**config.mk**
```make
export PLATFORM = asap7
export DESIGN_NAME = uart_frame_ctrl
export DESIGN_NICKNAME = d
export VERILOG_FILES = /design/src/rtl/uart_frame_ctrl.sv
export SDC_FILE = /design/constraint.sdc
export NUM_CORES = 1
export LEC_CHECK = 0
export BUFFER_PORTS_ARGS = -buffer_cell BUFx2_ASAP7_75t_R
export CORE_MARGIN = 1
export CORE_UTILIZATION = 56
export CORNER = BC
export DETAILED_ROUTE_END_ITERATION = 8
export PLACE_DENSITY = 0.82
export SLEW_MARGIN = 25
export SYNTH_ARGS = -nofsm -noshare
export SYNTH_HDL_FRONTEND = slang
export SYNTH_SLANG_ARGS = --single-unit
```
**constraint.sdc**
```tcl
# times in ps, capacitances in fF
create_clock -name clk_50MHz -period 293 [get_ports clk_50MHz]
set_clock_uncertainty 20 [all_clocks]
set_input_delay 29.3 -clock clk_50MHz [delete_from_list [all_inputs] [get_ports clk_50MHz]]
set_output_delay 29.3 -clock clk_50MHz [all_outputs]
set_load 5 [all_outputs]
```
**src/rtl/uart_frame_ctrl.sv**
```systemverilog
// uart_frame_ctrl: turns the uart_receiver byte stream into framed commands
// (SYNC, CMD, LEN, PAYLOAD[LEN], CHK), buffers the payload and only releases
// it downstream once the XOR checksum has matched.
//
// state     | meaning
// ----------+----------------------------------------------------------
// S_HUNT    | idle, dropping bytes until SYNC_BYTE is seen
// S_CMD     | waiting for the command byte
// S_LEN     | waiting for the payload length byte
// S_PAYLOAD | storing payload bytes into the buffer
// S_CHK     | waiting for the checksum byte
// S_ACCEPT  | one cycle: frame_valid pulse, start of delivery
// S_DELIVER | streaming buffered payload to the downstream handshake
module uart_frame_ctrl #(
   parameter logic [7:0] SYNC_BYTE     = 8'hA5,
   parameter int         MAX_LEN       = 16,
   parameter int         TIMEOUT_TICKS = 640
) (
   input  logic       clk_50MHz,
   input  logic       reset,
   input  logic       sample_tick,
   input  logic       rx_ready,
   input  logic [7:0] rx_data,
   output logic       frame_valid,
   output logic [7:0] frame_cmd,
   output logic [7:0] frame_len,
   output logic       out_valid,
   output logic [7:0] out_data,
   output logic       out_last,
   input  logic       out_ready,
   output logic       busy,
   output logic       err_pulse,
   output logic [1:0] err_code,
   output logic [7:0] err_count
);

   localparam int PW    = $clog2(MAX_LEN + 1);
   localparam int AW    = (MAX_LEN > 1) ? $clog2(MAX_LEN) : 1;
   localparam int DEPTH = 1 << AW;
   localparam int TW    = $clog2(TIMEOUT_TICKS + 1);

   localparam logic [1:0] ERR_OVERRUN  = 2'd0;
   localparam logic [1:0] ERR_CHECKSUM = 2'd1;
   localparam logic [1:0] ERR_LENGTH   = 2'd2;
   localparam logic [1:0] ERR_TIMEOUT  = 2'd3;

   typedef enum logic [2:0] {
      S_HUNT, S_CMD, S_LEN, S_PAYLOAD, S_CHK, S_ACCEPT, S_DELIVER
   } state_t;

   state_t          state_q, state_d;
   logic [7:0]      chk_q, chk_d;
   logic [TW-1:0]   timer_q, timer_d;
   logic [7:0]      cmd_q, cmd_d;
   logic [7:0]      len_q, len_d;
   logic [PW-1:0]   wr_ptr_q, wr_ptr_d;
   logic [PW-1:0]   rd_ptr_q, rd_ptr_d;
   logic            frame_valid_q, frame_valid_d;
   logic [7:0]      frame_cmd_q, frame_cmd_d;
   logic [7:0]      frame_len_q, frame_len_d;
   logic            out_valid_q, out_valid_d;
   logic [7:0]      out_data_q, out_data_d;
   logic            out_last_q, out_last_d;
   logic            busy_q, busy_d;
   logic            err_pulse_q, err_pulse_d;
   logic [1:0]      err_code_q, err_code_d;
   logic [7:0]      err_count_q, err_count_d;

   logic            in_frame;
   logic            err_set;
   logic [1:0]      err_sel;
   logic            pbuf_we;
   logic [PW-1:0]   rd_nxt;
   logic [7:0]      pbuf_q [DEPTH];

   // Next-state, datapath and error bookkeeping for the frame sequencer
   always_comb begin
      state_d       = state_q;
      chk_d         = chk_q;
      timer_d       = timer_q;
      cmd_d         = cmd_q;
      len_d         = len_q;
      wr_ptr_d      = wr_ptr_q;
      rd_ptr_d      = rd_ptr_q;
      frame_valid_d = 1'b0;
      frame_cmd_d   = frame_cmd_q;
      frame_len_d   = frame_len_q;
      out_valid_d   = out_valid_q;
      out_data_d    = out_data_q;
      out_last_d    = out_last_q;
      err_pulse_d   = 1'b0;
      err_code_d    = err_code_q;
      err_count_d   = err_count_q;
      err_set       = 1'b0;
      err_sel       = ERR_OVERRUN;
      pbuf_we       = 1'b0;
      rd_nxt        = rd_ptr_q + PW'(1);
      in_frame      = (state_q == S_CMD) || (state_q == S_LEN) ||
                      (state_q == S_PAYLOAD) || (state_q == S_CHK);

      // A byte always beats a coincident timeout tick
      if (in_frame) begin
         if (rx_ready) begin
            timer_d = '0;
         end else if (sample_tick) begin
            if (timer_q == TW'(TIMEOUT_TICKS - 1)) begin
               timer_d = '0;
               state_d = S_HUNT;
               err_set = 1'b1;
               err_sel = ERR_TIMEOUT;
            end else begin
               timer_d = timer_q + TW'(1);
            end
         end
      end

      case (state_q)
         S_HUNT: begin
            if (rx_ready && (rx_data == SYNC_BYTE)) begin
               state_d = S_CMD;
               chk_d   = 8'h00;
               timer_d = '0;
            end
         end
         S_CMD: begin
            if (rx_ready) begin
               cmd_d   = rx_data;
               chk_d   = chk_q ^ rx_data;
               state_d = S_LEN;
            end
         end
         S_LEN: begin
            if (rx_ready) begin
               chk_d = chk_q ^ rx_data;
               if (rx_data > 8'(MAX_LEN)) begin
                  state_d = S_HUNT;
                  err_set = 1'b1;
                  err_sel = ERR_LENGTH;
               end else begin
                  len_d    = rx_data;
                  wr_ptr_d = '0;
                  state_d  = (rx_data == 8'h00) ? S_CHK : S_PAYLOAD;
               end
            end
         end
         S_PAYLOAD: begin
            if (rx_ready) begin
               pbuf_we  = 1'b1;
               chk_d    = chk_q ^ rx_data;
               wr_ptr_d = wr_ptr_q + PW'(1);
               if ((8'(wr_ptr_q) + 8'd1) == len_q) state_d = S_CHK;
            end
         end
         S_CHK: begin
            if (rx_ready) begin
               if (rx_data == chk_q) begin
                  state_d       = S_ACCEPT;
                  frame_valid_d = 1'b1;
                  frame_cmd_d   = cmd_q;
                  frame_len_d   = len_q;
               end else begin
                  state_d = S_HUNT;
                  err_set = 1'b1;
                  err_sel = ERR_CHECKSUM;
               end
            end
         end
         S_ACCEPT: begin
            rd_ptr_d = '0;
            if (len_q != 8'h00) begin
               state_d     = S_DELIVER;
               out_valid_d = 1'b1;
               out_data_d  = pbuf_q[0];
               out_last_d  = (len_q == 8'd1);
            end else begin
               state_d = S_HUNT;
            end
            if (rx_ready) begin
               err_set = 1'b1;
               err_sel = ERR_OVERRUN;
            end
         end
         S_DELIVER: begin
            if (out_valid_q && out_ready) begin
               if (out_last_q) begin
                  state_d     = S_HUNT;
                  out_valid_d = 1'b0;
                  out_last_d  = 1'b0;
               end else begin
                  rd_ptr_d   = rd_nxt;
                  out_data_d = pbuf_q[rd_nxt[AW-1:0]];
                  out_last_d = ((8'(rd_nxt) + 8'd1) == len_q);
               end
            end
            if (rx_ready) begin
               err_set = 1'b1;
               err_sel = ERR_OVERRUN;
            end
         end
         default: state_d = S_HUNT;
      endcase

      if (err_set) begin
         err_pulse_d = 1'b1;
         err_code_d  = err_sel;
         if (err_count_q != 8'hFF) err_count_d = err_count_q + 8'd1;
      end

      busy_d = (state_d != S_HUNT);
   end

   // Register all state and outputs; reset discards any frame in flight
   always_ff @(posedge clk_50MHz or posedge reset) begin
      if (reset) begin
         state_q       <= S_HUNT;
         chk_q         <= '0;
         timer_q       <= '0;
         cmd_q         <= '0;
         len_q         <= '0;
         wr_ptr_q      <= '0;
         rd_ptr_q      <= '0;
         frame_valid_q <= 1'b0;
         frame_cmd_q   <= '0;
         frame_len_q   <= '0;
         out_valid_q   <= 1'b0;
         out_data_q    <= '0;
         out_last_q    <= 1'b0;
         busy_q        <= 1'b0;
         err_pulse_q   <= 1'b0;
         err_code_q    <= '0;
         err_count_q   <= '0;
      end else begin
         state_q       <= state_d;
         chk_q         <= chk_d;
         timer_q       <= timer_d;
         cmd_q         <= cmd_d;
         len_q         <= len_d;
         wr_ptr_q      <= wr_ptr_d;
         rd_ptr_q      <= rd_ptr_d;
         frame_valid_q <= frame_valid_d;
         frame_cmd_q   <= frame_cmd_d;
         frame_len_q   <= frame_len_d;
         out_valid_q   <= out_valid_d;
         out_data_q    <= out_data_d;
         out_last_q    <= out_last_d;
         busy_q        <= busy_d;
         err_pulse_q   <= err_pulse_d;
         err_code_q    <= err_code_d;
         err_count_q   <= err_count_d;
      end
   end

   // Payload storage; contents are only meaningful up to the accepted length
   always_ff @(posedge clk_50MHz) begin
      if (pbuf_we) pbuf_q[wr_ptr_q[AW-1:0]] <= rx_data;
   end

   assign frame_valid = frame_valid_q;
   assign frame_cmd   = frame_cmd_q;
   assign frame_len   = frame_len_q;
   assign out_valid   = out_valid_q;
   assign out_data    = out_data_q;
   assign out_last    = out_last_q;
   assign busy        = busy_q;
   assign err_pulse   = err_pulse_q;
   assign err_code    = err_code_q;
   assign err_count   = err_count_q;

endmodule
```
==> results of run 1 <==
## critical path, stage by stage (launching register included)
cell and delay [ps]:
DFFASRHQNx1 53, BUFx6f 27, AND2x2 33, AO21x1 16
OA222x2 22, AO221x1 22, OA211x2 25, AO21x1 18
AOI21x1 9
## cell usage after synthesis (all sizes together)
| cell | n |
|---|---|
| OAI22 | 12 |
| BUF | 88 |
| AO211 | 5 |
| AND2 | 44 |
| AO22 | 3 |
| DFFHQN | 128 |
| XOR2 | 5 |
| MAJ | 1 |
| OA22 | 6 |
| AO31 | 2 |
| AOI21 | 12 |
| OR5 | 3 |
| AND3 | 32 |
| AO21 | 154 |
| AO32 | 8 |
| AOI211 | 5 |
| AND4 | 15 |
| AND5 | 2 |
| NOR2 | 126 |
| OA222 | 12 |
| OR2 | 7 |
| OR3 | 42 |
| OAI21 | 12 |
| NAND2 | 93 |
| AO221 | 7 |
| OA21 | 79 |
| DFFASRHQN | 86 |
| AOI22 | 2 |
| XNOR2 | 28 |
| INV | 103 |
| OR4 | 15 |
| OA211 | 28 |
| TIEHI | 1 |
| NAND3 | 3 |
## cells in the final DEF, fill, tap and decap left out, types with 15 or more instances in the layout
cell           n
AND2x2        43
AND3x1        31
AND4x1        15
AO21x1       154
BUFx2        103
BUFx3         54
BUFx8         23
DFFASRHQNx1   86
DFFHQNx1     128
INVx1        103
NAND2x1       92
NOR2x1       126
OA211x2       28
OA21x2        79
OR3x1         41
OR4x1         15
TIEHIx1       86
XNOR2x2       25
## state kept, by name, summed over array words and instances, names as in the netlist
| signal | cells |
|---|---|
| busy | 1 |
| chk_q | 8 |
| cmd_q | 8 |
| err_code | 2 |
| err_count | 8 |
| err_pulse | 1 |
| frame_cmd | 8 |
| frame_len | 8 |
| frame_valid | 1 |
| len_q | 8 |
| out_data | 8 |
| out_last | 1 |
| out_valid | 1 |
| pbuf_q | 128 |
| rd_ptr_q | 5 |
| state_q | 3 |
| timer_q | 10 |
| wr_ptr_q | 5 |
## layout make-up
type                    instances  area share, %
flip-flops and latches        214           39.5
well taps                     122           2.01
tie cells                      86           2.13
inverters                     103           2.55
clock buffers                  39           3.03
multi-input cells             763           43.7
clock inverters                 6          0.222
repair buffers                151           6.87
## timing repair
item | CTS | global route
resized for setup | 0 | 1
setup buffers | 0 | 2
hold buffers | 41 | 0
endpoints found under the hold margin | 186 | 0
endpoints found under the setup margin | 0 | 3
## power groups by stage
| stage | clock, mW | sequential [mW] | combinational (mW) |
|---|---|---|---|
| 6_report | 0.845 | 1.22 | 0.831 |
| 5_1_grt | 0.882 | 1.23 | 0.861 |
| 4_1_cts | 0.847 | 1.22 | 0.824 |
| 3_5_place_dp | 0 | 1.25 | 0.801 |
| 3_3_place_gp | 0 | 1.25 | 0.796 |
| 2_1_floorplan | 0 | 1.25 | 0.659 |
## cells by family after synthesis
family / count (synthesis) / share of synthesized area (%)
other cells: 1 / 0.0276
simple gates: 382 / 21.7
buf+inv: 191 / 7.02
fa+ha+maj: 1 / 0.0829
flops: 214 / 44.2
compound gates: 347 / 23.7
xor+xnor: 33 / 3.37
## per-layer routing
layer / GRT usage [%] / vias up / share of wire [%]
M5: 2.12 / 0 / 2.6
M6: 0 / 0 / 0
M3: 21.2 / 810 / 48
M2: 26.3 / 5973 / 36
M7: 0 / - / 0
M1: - / 4219 / -
M4: 2.05 / 88 / 13
## final timing paths
check / endpoint / startpoint / slack [ps] / depth (start not counted)
worst min register to register: pbuf_q[13][7] / pbuf_q[13][7] / 18 / 1
worst max-delay path: out_data[2] / rd_ptr_q[1] / -4 / 8
worst max register to register: out_data[2] / rd_ptr_q[1] / -4 / 8
worst min-delay path: chk_q[1] / rx_data[1] / 4 / 6
max in group asynchronous: timer_q[8] / reset / 206 / 7
min in group asynchronous: out_valid / reset / 10 / 7
## through the flow
| step | hold WS (ps) | TNS [ps] | cells | power [mW] |
|---|---|---|---|---|
| 6_report | 3.99 | -5.63 | 1484 | 2.90 |
| 5_1_grt | 3.21 | -0.599 | 1484 | 2.97 |
| 4_1_cts | 0.799 | 0 | 1482 | 2.89 |
| 3_5_place_dp | 18.2 | 0 | 1396 | 2.05 |
| 3_3_place_gp | 17.4 | 0 | 1396 | 2.05 |
| 2_1_floorplan | 15.1 | 0 | 1254 | 1.91 |
==> qor.csv, run 1 <==
stage,metric,value,unit
timing,setup_violations,2,
cells_and_area,fillerInstances,1366,
pwr,intPower,1.98,mW
drt,wl_m4,413,um
flow_run,cap_viol_max_count,0,
synthesis,synth_top_cell_by_area,DFFHQNx1,
timing,finalCritPeriodShare,102,%
cells_and_area,fin_util,64.2,%
timing,hold_violations,0,
synthesis,synthCells,1169,
cts,clk_latency,72,ps
grt,grt_pass1_vias,9910,
place,place_area,168,um^2
floorplan,dieArea,354,um^2
floorplan,initial_core_util,57.4,%
setup_path,cp.arrival,331,ps
floorplan,core_area,276,um^2
floorplan,die_h,18.8,um
grt,grt_usage,10.6,%
cts,numCtsBuffers,25,
setup_path,cp_max_fo,57,
place,gp_congestion,0.614,
synthesis,syn_area_per_cell,0.135,um^2
pwr,p_sw,0.918,mW
hold_path,hold_class,in -> reg,
cts,cts_sinks,214,
cts,cts_tree,built,
timing,setup_ws,-4.49,ps
timing,fmax,3360,MHz
synthesis,syn_area,158,um^2
cells_and_area,diodes,0,
pwr,clockPowerShare,29.1,%
setup_path,critPathRequiredTime,327,ps
cells_and_area,multiInputGateArea,77.3,um^2
place,port_buffers,51,
drt,dr.pass1.iters,4,
grt,grt_pass1_wl,5010,um
drt,drc_errors,0,
cts,root_buffer,BUFx4,
pwr,p_comb_share,28.7,%
timing,slew_headroom,58.4,%
drt,vias,11100,
synthesis,ys_seq_elements,214,
grt,grt_max_degree,59,
cells_and_area,drive_gt1_share,30.3,%
timing,slew_viol_final,0,
synthesis,yosysWarnings,1,
synthesis,yosysSeqAreaShare,44.2,%
synthesis,yosysUniqueCellTypes,40,
pwr,seq_power_share,42.2,%
place,place_ws,15.9,ps
outcome,violations,setup timing,
drt,wl,3160,um
setup_path,path_class,reg -> reg,
synthesis,synth.area.top_cells,"DFFHQNx1 24%, DFFASRHQNx1 21%, AO21x1 8.5%, NOR2x1 7.0%, OA21x2 5.1%",
floorplan,rows,61,
floorplan,io_pins,52,
place,post-dp-hpwl,2140,um
pwr,p_leak,108,nW
pwr,power_density,16400,mW/mm^2
cts,htree_levels,1,
drt,wl_m3,1530,um
timing,worst_pin_slew,133,ps
drt,wl_per_cell,2.13,um
cells_and_area,post-route-cell-area,177,um^2
cells_and_area,area_growth,11.8,%
drt,ant_nets,0,
setup_path,end_kind,flop,
outcome,status,"complete, but fails checks",
setup_path,startpoint_type,flop,
floorplan,die_x,18.8,um
drt,drt_iter0_drc,288,
cells_and_area,regArea,69.9,um^2
cells_and_area,finalNetCount,1357,
synthesis,synth_top_area_share,23.6,%
timing,fin_crit,297,ps
pwr,swShare,31.7,%
pwr,peakVddDrop,5430,uV
cts,clockBufferDepth,3,
cts,clk_pin_slew_worst_paths,13,ps
drt,vias_per_cell,7.47,
drt,m2_length,1140,um
grt,overflow,0,
(Power assumes the default switching activity.)
==> inputs of run 2 (changes only) <==
--- a/config.mk
+++ b/config.mk
@@ -5,7 +5,9 @@
 export SDC_FILE = /design/constraint.sdc
 export NUM_CORES = 1
 export LEC_CHECK = 0
+export ABC_AREA = 1
 export BUFFER_PORTS_ARGS = -buffer_cell BUFx2_ASAP7_75t_R
+export CORE_ASPECT_RATIO = 0.5
 export CORE_MARGIN = 1
 export CORE_UTILIZATION = 56
 export CORNER = BC
==> run 2 against run 1 <==
The flow finishes with violations (hold timing). Combinational power is 85% lower. Maximum frequency is 5.2% higher. Power is 32% lower. Critical path type unchanged.
==> qor.csv, run 2 <==
stage,metric,value,unit,change
cts,cts_sinks,214,,unchanged
floorplan,die_h,14.1,um,-25%
timing,fmax,3540,MHz,+5.2%
drt,dr.pass1.iters,4,,unchanged
pwr,power_density,10900,mW/mm^2,-33%
pwr,p_leak,116,nW,+7.4%
cells_and_area,finalNetCount,1438,,+6.0%
cells_and_area,mostFrequentLayoutCells,"173 x INVx1, 169 x NAND2x1, 163 x NOR2x1",,
floorplan,rows,44,,-28%
timing,slew_headroom,63.3,%,+4.9 points
timing,whs,-1.19,ps,-5.18 ps
cells_and_area,final_common_cell,INVx1,,
place,gp_congestion,0.598,,-2.7%
setup_path,critPathMostFrequentCell,NAND2x2,,
drt,wl,3260,um,+2.9%
drt,wl_per_cell,2.14,um,+0.54%
flow_run,cap_viol_max_count,0,,unchanged
cells_and_area,regArea,69.9,um^2,unchanged
grt,grt_pass1_vias,10500,,+5.5%
timing,tns,0,ps,+5.63 ps
drt,vias_per_cell,7.47,,about the same
cells_and_area,area_growth,10.6,%,
synthesis,syn_area_per_cell,0.130,um^2,-4.0%
floorplan,io_pins,52,,unchanged
grt,grt_pass1_wl,5210,um,+3.9%
place,post-dp-hpwl,2350,um,+9.7%
setup_path,critPathMaxStageDelay,60,ps,+7 ps
synthesis,synth.area.top_cells,"DFFHQNx1 23%, DFFASRHQNx1 20%, NAND2x1 9.0%, NOR2x1 8.7%, AO21x1 6.2%",,
grt,overflow,0,,unchanged
setup_path,cp_max_fo,10,,-82%
timing,finalCritPeriodShare,96.5,%,-5.0 points
drt,drt_iter0_drc,280,,-2.8%
synthesis,ys_seq_elements,214,,unchanged
drt,drc_errors,0,,unchanged
cts,root_buffer,BUFx8,,
synthesis,yosysUniqueCellTypes,40,,unchanged
floorplan,initial_core_util,57.1,%,-0.33 points
setup_path,path_cells,AND2x4 > NAND2x2 > AND2x4 > NOR2x2 > NAND2x2 > OAI21x1 > NAND2x2 > INVx2 > OAI21x1 > NAND2x1 > NAND2x1,,
cts,clk_latency,64,ps,-7 ps
outcome,violations,hold timing,,
cells_and_area,drive_gt1_share,22.1,%,-8.2 points
place,port_buffers,51,,unchanged
timing,worst_pin_slew,117,ps,-15.8 ps
synthesis,syn_area,163,um^2,+3.2%
timing,slew_viol_final,0,,unchanged
synthesis,synthFlopType,DFFHQNx1,,
floorplan,core_area,286,um^2,+3.8%
cells_and_area,largest_reg_flops,128,,unchanged
cts,cts-resized-gates,0,,unchanged
drt,vias,11300,,+2.3%
cells_and_area,diodes,0,,unchanged
setup_path,critPathRequiredTime,321,ps,-6 ps
setup_path,cp.arrival,311,ps,-21 ps
cells_and_area,multiInputGateArea,80.6,um^2,+4.2%
timing,setup_violations,0,,-2
pwr,peakVddDrop,5740,uV,+5.8%
synthesis,async_flop_share,40.2,%,unchanged
floorplan,dieArea,368,um^2,+4.0%
synthesis,synth_top_area_share,22.8,%,-0.73 points
setup_path,slowest_stage,DFFASRHQNx1,,
cells_and_area,fillerInstances,1391,,+1.8%
cts,clk_pin_slew_worst_paths,17,ps,+5 ps
setup_path,path_class,reg -> reg,,
synthesis,yosysSeqAreaShare,42.8,%,-1.4 points
setup_path,startpoint_type,flop,,
timing,fin_crit,283,ps,-14.7 ps
drt,ant_nets,0,,unchanged
cts,cts_tree,built,,
hold_path,hold_class,in -> reg,,
cells_and_area,fin_util,63.2,%,-1.0 points
cts,clockBufferDepth,3,,unchanged
timing,hold_violations,1,,+1
grt,grt_usage,10.8,%,+0.25 points
outcome,status,"complete, but fails checks",,
cts,numCtsBuffers,12,,-52%
setup_path,end_kind,flop,,
cts,htree_levels,1,,unchanged
synthesis,synth_top_cell_by_area,DFFHQNx1,,
synthesis,synthCells,1257,,+7.5%
synthesis,netlist_top_cells_count,"174 x INVx1, 169 x NAND2x1, 163 x NOR2x1",,
floorplan,die_x,26.2,um,+39%
grt,grt_max_degree,66,,+12%
synthesis,yosysWarnings,1,,unchanged
synthesis,synth_most_common_cell,INVx1,,
run 2: cell count changes in the layout (fill, tap and decap cells not counted), moves of 13 or more:
cell | before | now
AO21x1 | 154 | 116
BUFx2 | 103 | 81
OR3x1 | 41 | 2
BUFx8 | 23 | 3
NOR2x1 | 126 | 163
INVx1 | 103 | 173
OAI21x1 | 12 | 55
OA211x2 | 28 | 15
AND2x2 | 43 | 26
AO22x1 | 3 | 27
XNOR2x2 | 25 | 4
NAND2x1 | 92 | 169
AOI22x1 | 2 | 17
XOR2x2 | 5 | 21
run 2: power by group:
| part | internal (mW) | switching [mW] |
|---|---|---|
| Clock | 0.419 | 0.411 |
| Sequential | 0.995 | 0.0155 |
| Combinational | 0.0490 | 0.0782 |
run 2: cell type report:
type | instances | share of cell area (%)
well taps | 88 | 1.42
clock inverters | 5 | 0.694
multi-input cells | 799 | 44.6
repair buffers | 133 | 5.86
inverters | 179 | 4.38
flip-flops and latches | 214 | 38.7
tie cells | 86 | 2.08
clock buffers | 15 | 2.30
run 2: logic make-up after synthesis:
logic type | Yosys count | synth area share [%]
buffers and inverters | 243 | 7.84
AO/OA/AOI/OAI | 352 | 23.4
XOR/XNOR | 26 | 2.56
other | 1 | 0.0268
flip-flops | 214 | 42.8
AND/OR/NAND/NOR | 421 | 23.3
run 2: critical path: cells and delay by family, from the launching register on:
| family | cells | cell delay, ps |
|---|---|---|
| compound gates | 2 | 34 |
| simple gates | 8 | 141 |
| buf+inv | 1 | 7 |
| flops | 1 | 60 |
run 2: worst paths after layout:
check                      cells after the start           end  slack [ps]    startpoint
hold reg to reg                                1  err_count[6]          19  err_count[6]
min in group asynchronous                      6      len_q[4]           5         reset
max in group asynchronous                      6    timer_q[0]         209         reset
setup reg to reg                              11  err_count[2]          10    state_q[0]
hold / removal                                 4      cmd_q[2]          -1    rx_data[2]
setup / recovery                              11  err_count[2]          10    state_q[0]
run 2: metal layers:
layer | global-route usage, % | wire length, um
M7 | 0 | 0
M6 | 0 | 0
M5 | 1.59 | 79
M4 | 1.87 | 389
M3 | 23.0 | 1630
M2 | 25.9 | 1150
run 2: per-stage QoR:
stage               instances  power [mW]  worst slack (ps)  cell area (um^2)  hold slack, ps
finish                   1519        1.97              10.2               181           -1.19
CTS                      1517        1.97              10.2               181            1.02
global placement         1468        1.16              18.3               173            17.9
detailed placement       1468        1.16              13.7               173            18.4
global route             1519        2.00            -0.291               181           0.692
floorplan                1342        1.14              27.6               167            12.9
run 2: timing repair:
action	4_1_cts	5_1_grt
hold endpoints to repair	115	0
setup endpoints to repair	0	4
setup buffers	0	2
hold buffers	29	0
==> inputs of run 3 (changes only) <==
--- a/config.mk
+++ b/config.mk
@@ -13,7 +13,6 @@
 export CORNER = BC
 export DETAILED_ROUTE_END_ITERATION = 8
 export PLACE_DENSITY = 0.82
-export SLEW_MARGIN = 25
 export SYNTH_ARGS = -nofsm -noshare
 export SYNTH_HDL_FRONTEND = slang
 export SYNTH_SLANG_ARGS = --single-unit
==> constraint.sdc (replaced) <==
# times in ps, capacitances in fF
create_clock -name clk_50MHz -period 240 [get_ports clk_50MHz]
set_clock_uncertainty 20 [all_clocks]
set_input_delay 24 -clock clk_50MHz [delete_from_list [all_inputs] [get_ports clk_50MHz]]
set_output_delay 24 -clock clk_50MHz [all_outputs]
set_load 5 [all_outputs]
==> run 3 against run 2 <==
The run ends with setup timing unresolved. Register-to-register slack lost 13 ps. Utilization grew 3.1 points. Global-route usage grew 0.52 points. Combinational power grew 34%. Via count grew 5.1%. Critical path depth shrank 1. Largest cell class unchanged.
==> qor.csv, run 3 (synthesis results as in run 2) <==
stage,metric,value,unit,change
outcome,status,"complete, but fails checks",,
outcome,violations,setup timing,,
setup_path,critPathMaxStageDelay,46,ps,-14 ps
floorplan,die_x,26.2,um,unchanged
pwr,p_total,2.36,mW,+20%
cells_and_area,area_growth,16.1,%,
drt,wl_m3,1830,um,+12%
timing,worst_pin_slew,97.9,ps,-19.5 ps
grt,grt_max_degree,33,,-50%
pwr,swShare,25.8,%,+0.12 points
pwr,intPower,1.75,mW,+20%
cells_and_area,drive_gt1_share,28.2,%,+6.1 points
timing,fmax,4130,MHz,+17%
floorplan,initial_core_util,57.1,%,unchanged
drt,drt_iter0_drc,312,,+11%
cells_and_area,mostFrequentLayoutCells,"168 x INVx1, 159 x NOR2x1, 149 x NAND2x1",,
pwr,p_comb_share,7.2,%,+0.7 points
drt,dr.pass1.iters,4,,unchanged
drt,wl_m4,401,um,+3.1%
timing,setup_ws,-2.37,ps,-12.6 ps
drt,vias,11900,,+5.1%
setup_path,cp.arrival,269,ps,-42 ps
grt,grt_pass1_vias,10700,,+2.4%
drt,drc_errors,0,,unchanged
cts,clk_latency,64,ps,about the same
floorplan,dieArea,368,um^2,unchanged
cells_and_area,multiInputGateArea,83.4,um^2,+3.5%
place,gp_congestion,0.619,,+3.5%
place,post-dp-hpwl,2530,um,+7.6%
setup_path,end_kind,flop,,
setup_path,path_cells,INVx1 > NAND2x1 > OR3x1 > NOR2x1 > NAND2x2 > OAI21x1 > NAND2x2 > AOI21x1 > NAND2x1 > NAND2x1,,
pwr,p_leak,128,nW,+10%
floorplan,io_pins,52,,unchanged
timing,setup_violations,4,,+4
floorplan,die_h,14.1,um,unchanged
cells_and_area,regArea,69.9,um^2,unchanged
hold_path,hold_class,in -> reg,,
grt,overflow,0,,unchanged
drt,wl,3540,um,+8.6%
place,port_buffers,51,,unchanged
cells_and_area,fillerInstances,1352,,-2.8%
timing,slew_headroom,69.4,%,+6.1 points
setup_path,crit_buf_inv,1,,unchanged
cts,clockBufferDepth,3,,unchanged
flow_run,cap_viol_max_count,0,,unchanged
cells_and_area,fin_cells,1594,,+4.9%
place,dpl.cell_count,1514,,+3.1%
timing,tns,-5.03,ps,-5.03 ps
timing,hold_violations,0,,-1
setup_path,critPathRequiredTime,267,ps,-54 ps
drt,wl_per_cell,2.22,um,+3.5%
cts,root_buffer,BUFx8,,
timing,fin_crit,242,ps,-40.4 ps
cells_and_area,diodes,0,,unchanged
timing,rsz0062_at_grt,yes,,
cts,htree_levels,1,,unchanged
cts,cts_tree,built,,
cells_and_area,finalNetCount,1513,,+5.2%
floorplan,rows,44,,unchanged
cells_and_area,largest_reg_flops,128,,unchanged
cts,clk_pin_slew_worst_paths,15,ps,-2 ps
pwr,p_sw,0.609,mW,+21%
pwr,seq_power_share,52.2,%,+0.8 points
setup_path,slowest_stage,DFFASRHQNx1,,
grt,grt_usage,11.4,%,+0.52 points
cts,numCtsBuffers,12,,unchanged
pwr,power_density,12500,mW/mm^2,+14%
timing,slew_viol_final,0,,unchanged
setup_path,cp_max_fo,6,,-4
drt,ant_nets,0,,unchanged
drt,m2_length,1230,um,+6.8%
pwr,peakVddDrop,5970,uV,+3.9%
setup_path,path_delay_family,simple AND/OR/NAND/NOR gates,,
timing,finalCritPeriodShare,101,%,+4.5 points
drt,vias_per_cell,7.48,,+0.13%
setup_path,critPathMostFrequentCell,NAND2x1,,
pwr,clockPowerShare,40.6,%,-1.6 points
setup_path,path_class,reg -> reg,,
grt,grt_pass1_wl,5410,um,+3.8%
cts,cts_sinks,214,,unchanged
setup_path,startpoint_type,flop,,
cells_and_area,final_common_cell,INVx1,,
floorplan,core_area,286,um^2,unchanged
## run 3: changes by cell type in the layout (fill, tap and decap cells not counted), moves of 5 or more
cell / change
BUFx2: +5
BUFx3: +45
NAND2x1: -20
NAND2x2: +26
BUFx6f: +15
INVx1: -5
INVx2: +6
## run 3: layout make-up
cell class              count  area share (%)
tie cells                  86            1.98
inverters                 179            4.21
clock inverters             5           0.338
well taps                  88            1.35
multi-input cells         806            44.0
clock buffers              15            2.09
flip-flops and latches    214            36.9
repair buffers            201            9.16
## run 3: worst register-to-register path, delay by kind of cell, from the launching register on
family / cells / stage delay [ps]
DFF: 1 / 46
and+or+nand+nor: 7 / 102
buffers and inverters: 1 / 14
AOI/OAI and AO/OA: 2 / 45
## run 3: final timing paths
kind,start,end,slack [ps],cells after the start
min in group asynchronous,reset,frame_len[5],10,7
setup reg to reg,timer_q[4],err_count[3],-2,10
hold / removal,sample_tick,timer_q[0],3,5
hold reg to reg,err_code[1],err_code[1],18,1
setup / recovery,timer_q[4],err_count[3],-2,10
max in group asynchronous,reset,timer_q[0],144,7
## run 3: metrics by stage
stage	setup WS, ps	area [um^2]	hold WS (ps)	utilization (%)
detailed placement	-0.960	179	18.2	62.6
finish	-2.37	190	2.71	66.3
global route	-9.60	190	2.31	66.3
floorplan	-20.4	169	7.58	-
global placement	1.87	179	18.1	62.6
CTS	-1.20	187	1.03	65.3
## run 3: routing by layer
| metal | share of wire, % | GRT usage [%] |
|---|---|---|
| M7 | 0 | 0 |
| M6 | 0 | 0 |
| M5 | 2.2 | 1.50 |
| M4 | 11 | 1.84 |
| M3 | 52 | 24.9 |
| M2 | 35 | 26.5 |
## run 3: what timing repair did
| item | 4_1_cts | 5_1_grt |
|---|---|---|
| hold endpoints to repair | 131 | 0 |
| setup buffers | 8 | 10 |
| cloned | 0 | 7 |
| resized for setup | 1 | 24 |
| hold buffers | 35 | 0 |
| pin swaps | 22 | 16 |
| endpoints found under the setup margin | 19 | 105 |
## run 3: power groups by stage
| stage | clock, mW | combinational (mW) | sequential, mW |
|---|---|---|---|
| 6_report | 0.960 | 0.170 | 1.23 |
| 5_1_grt | 0.991 | 0.177 | 1.23 |
| 4_1_cts | 0.953 | 0.167 | 1.24 |
| 3_5_place_dp | 0 | 0.155 | 1.27 |
| 3_3_place_gp | 0 | 0.152 | 1.27 |
| 2_1_floorplan | 0 | 0.118 | 1.28 |
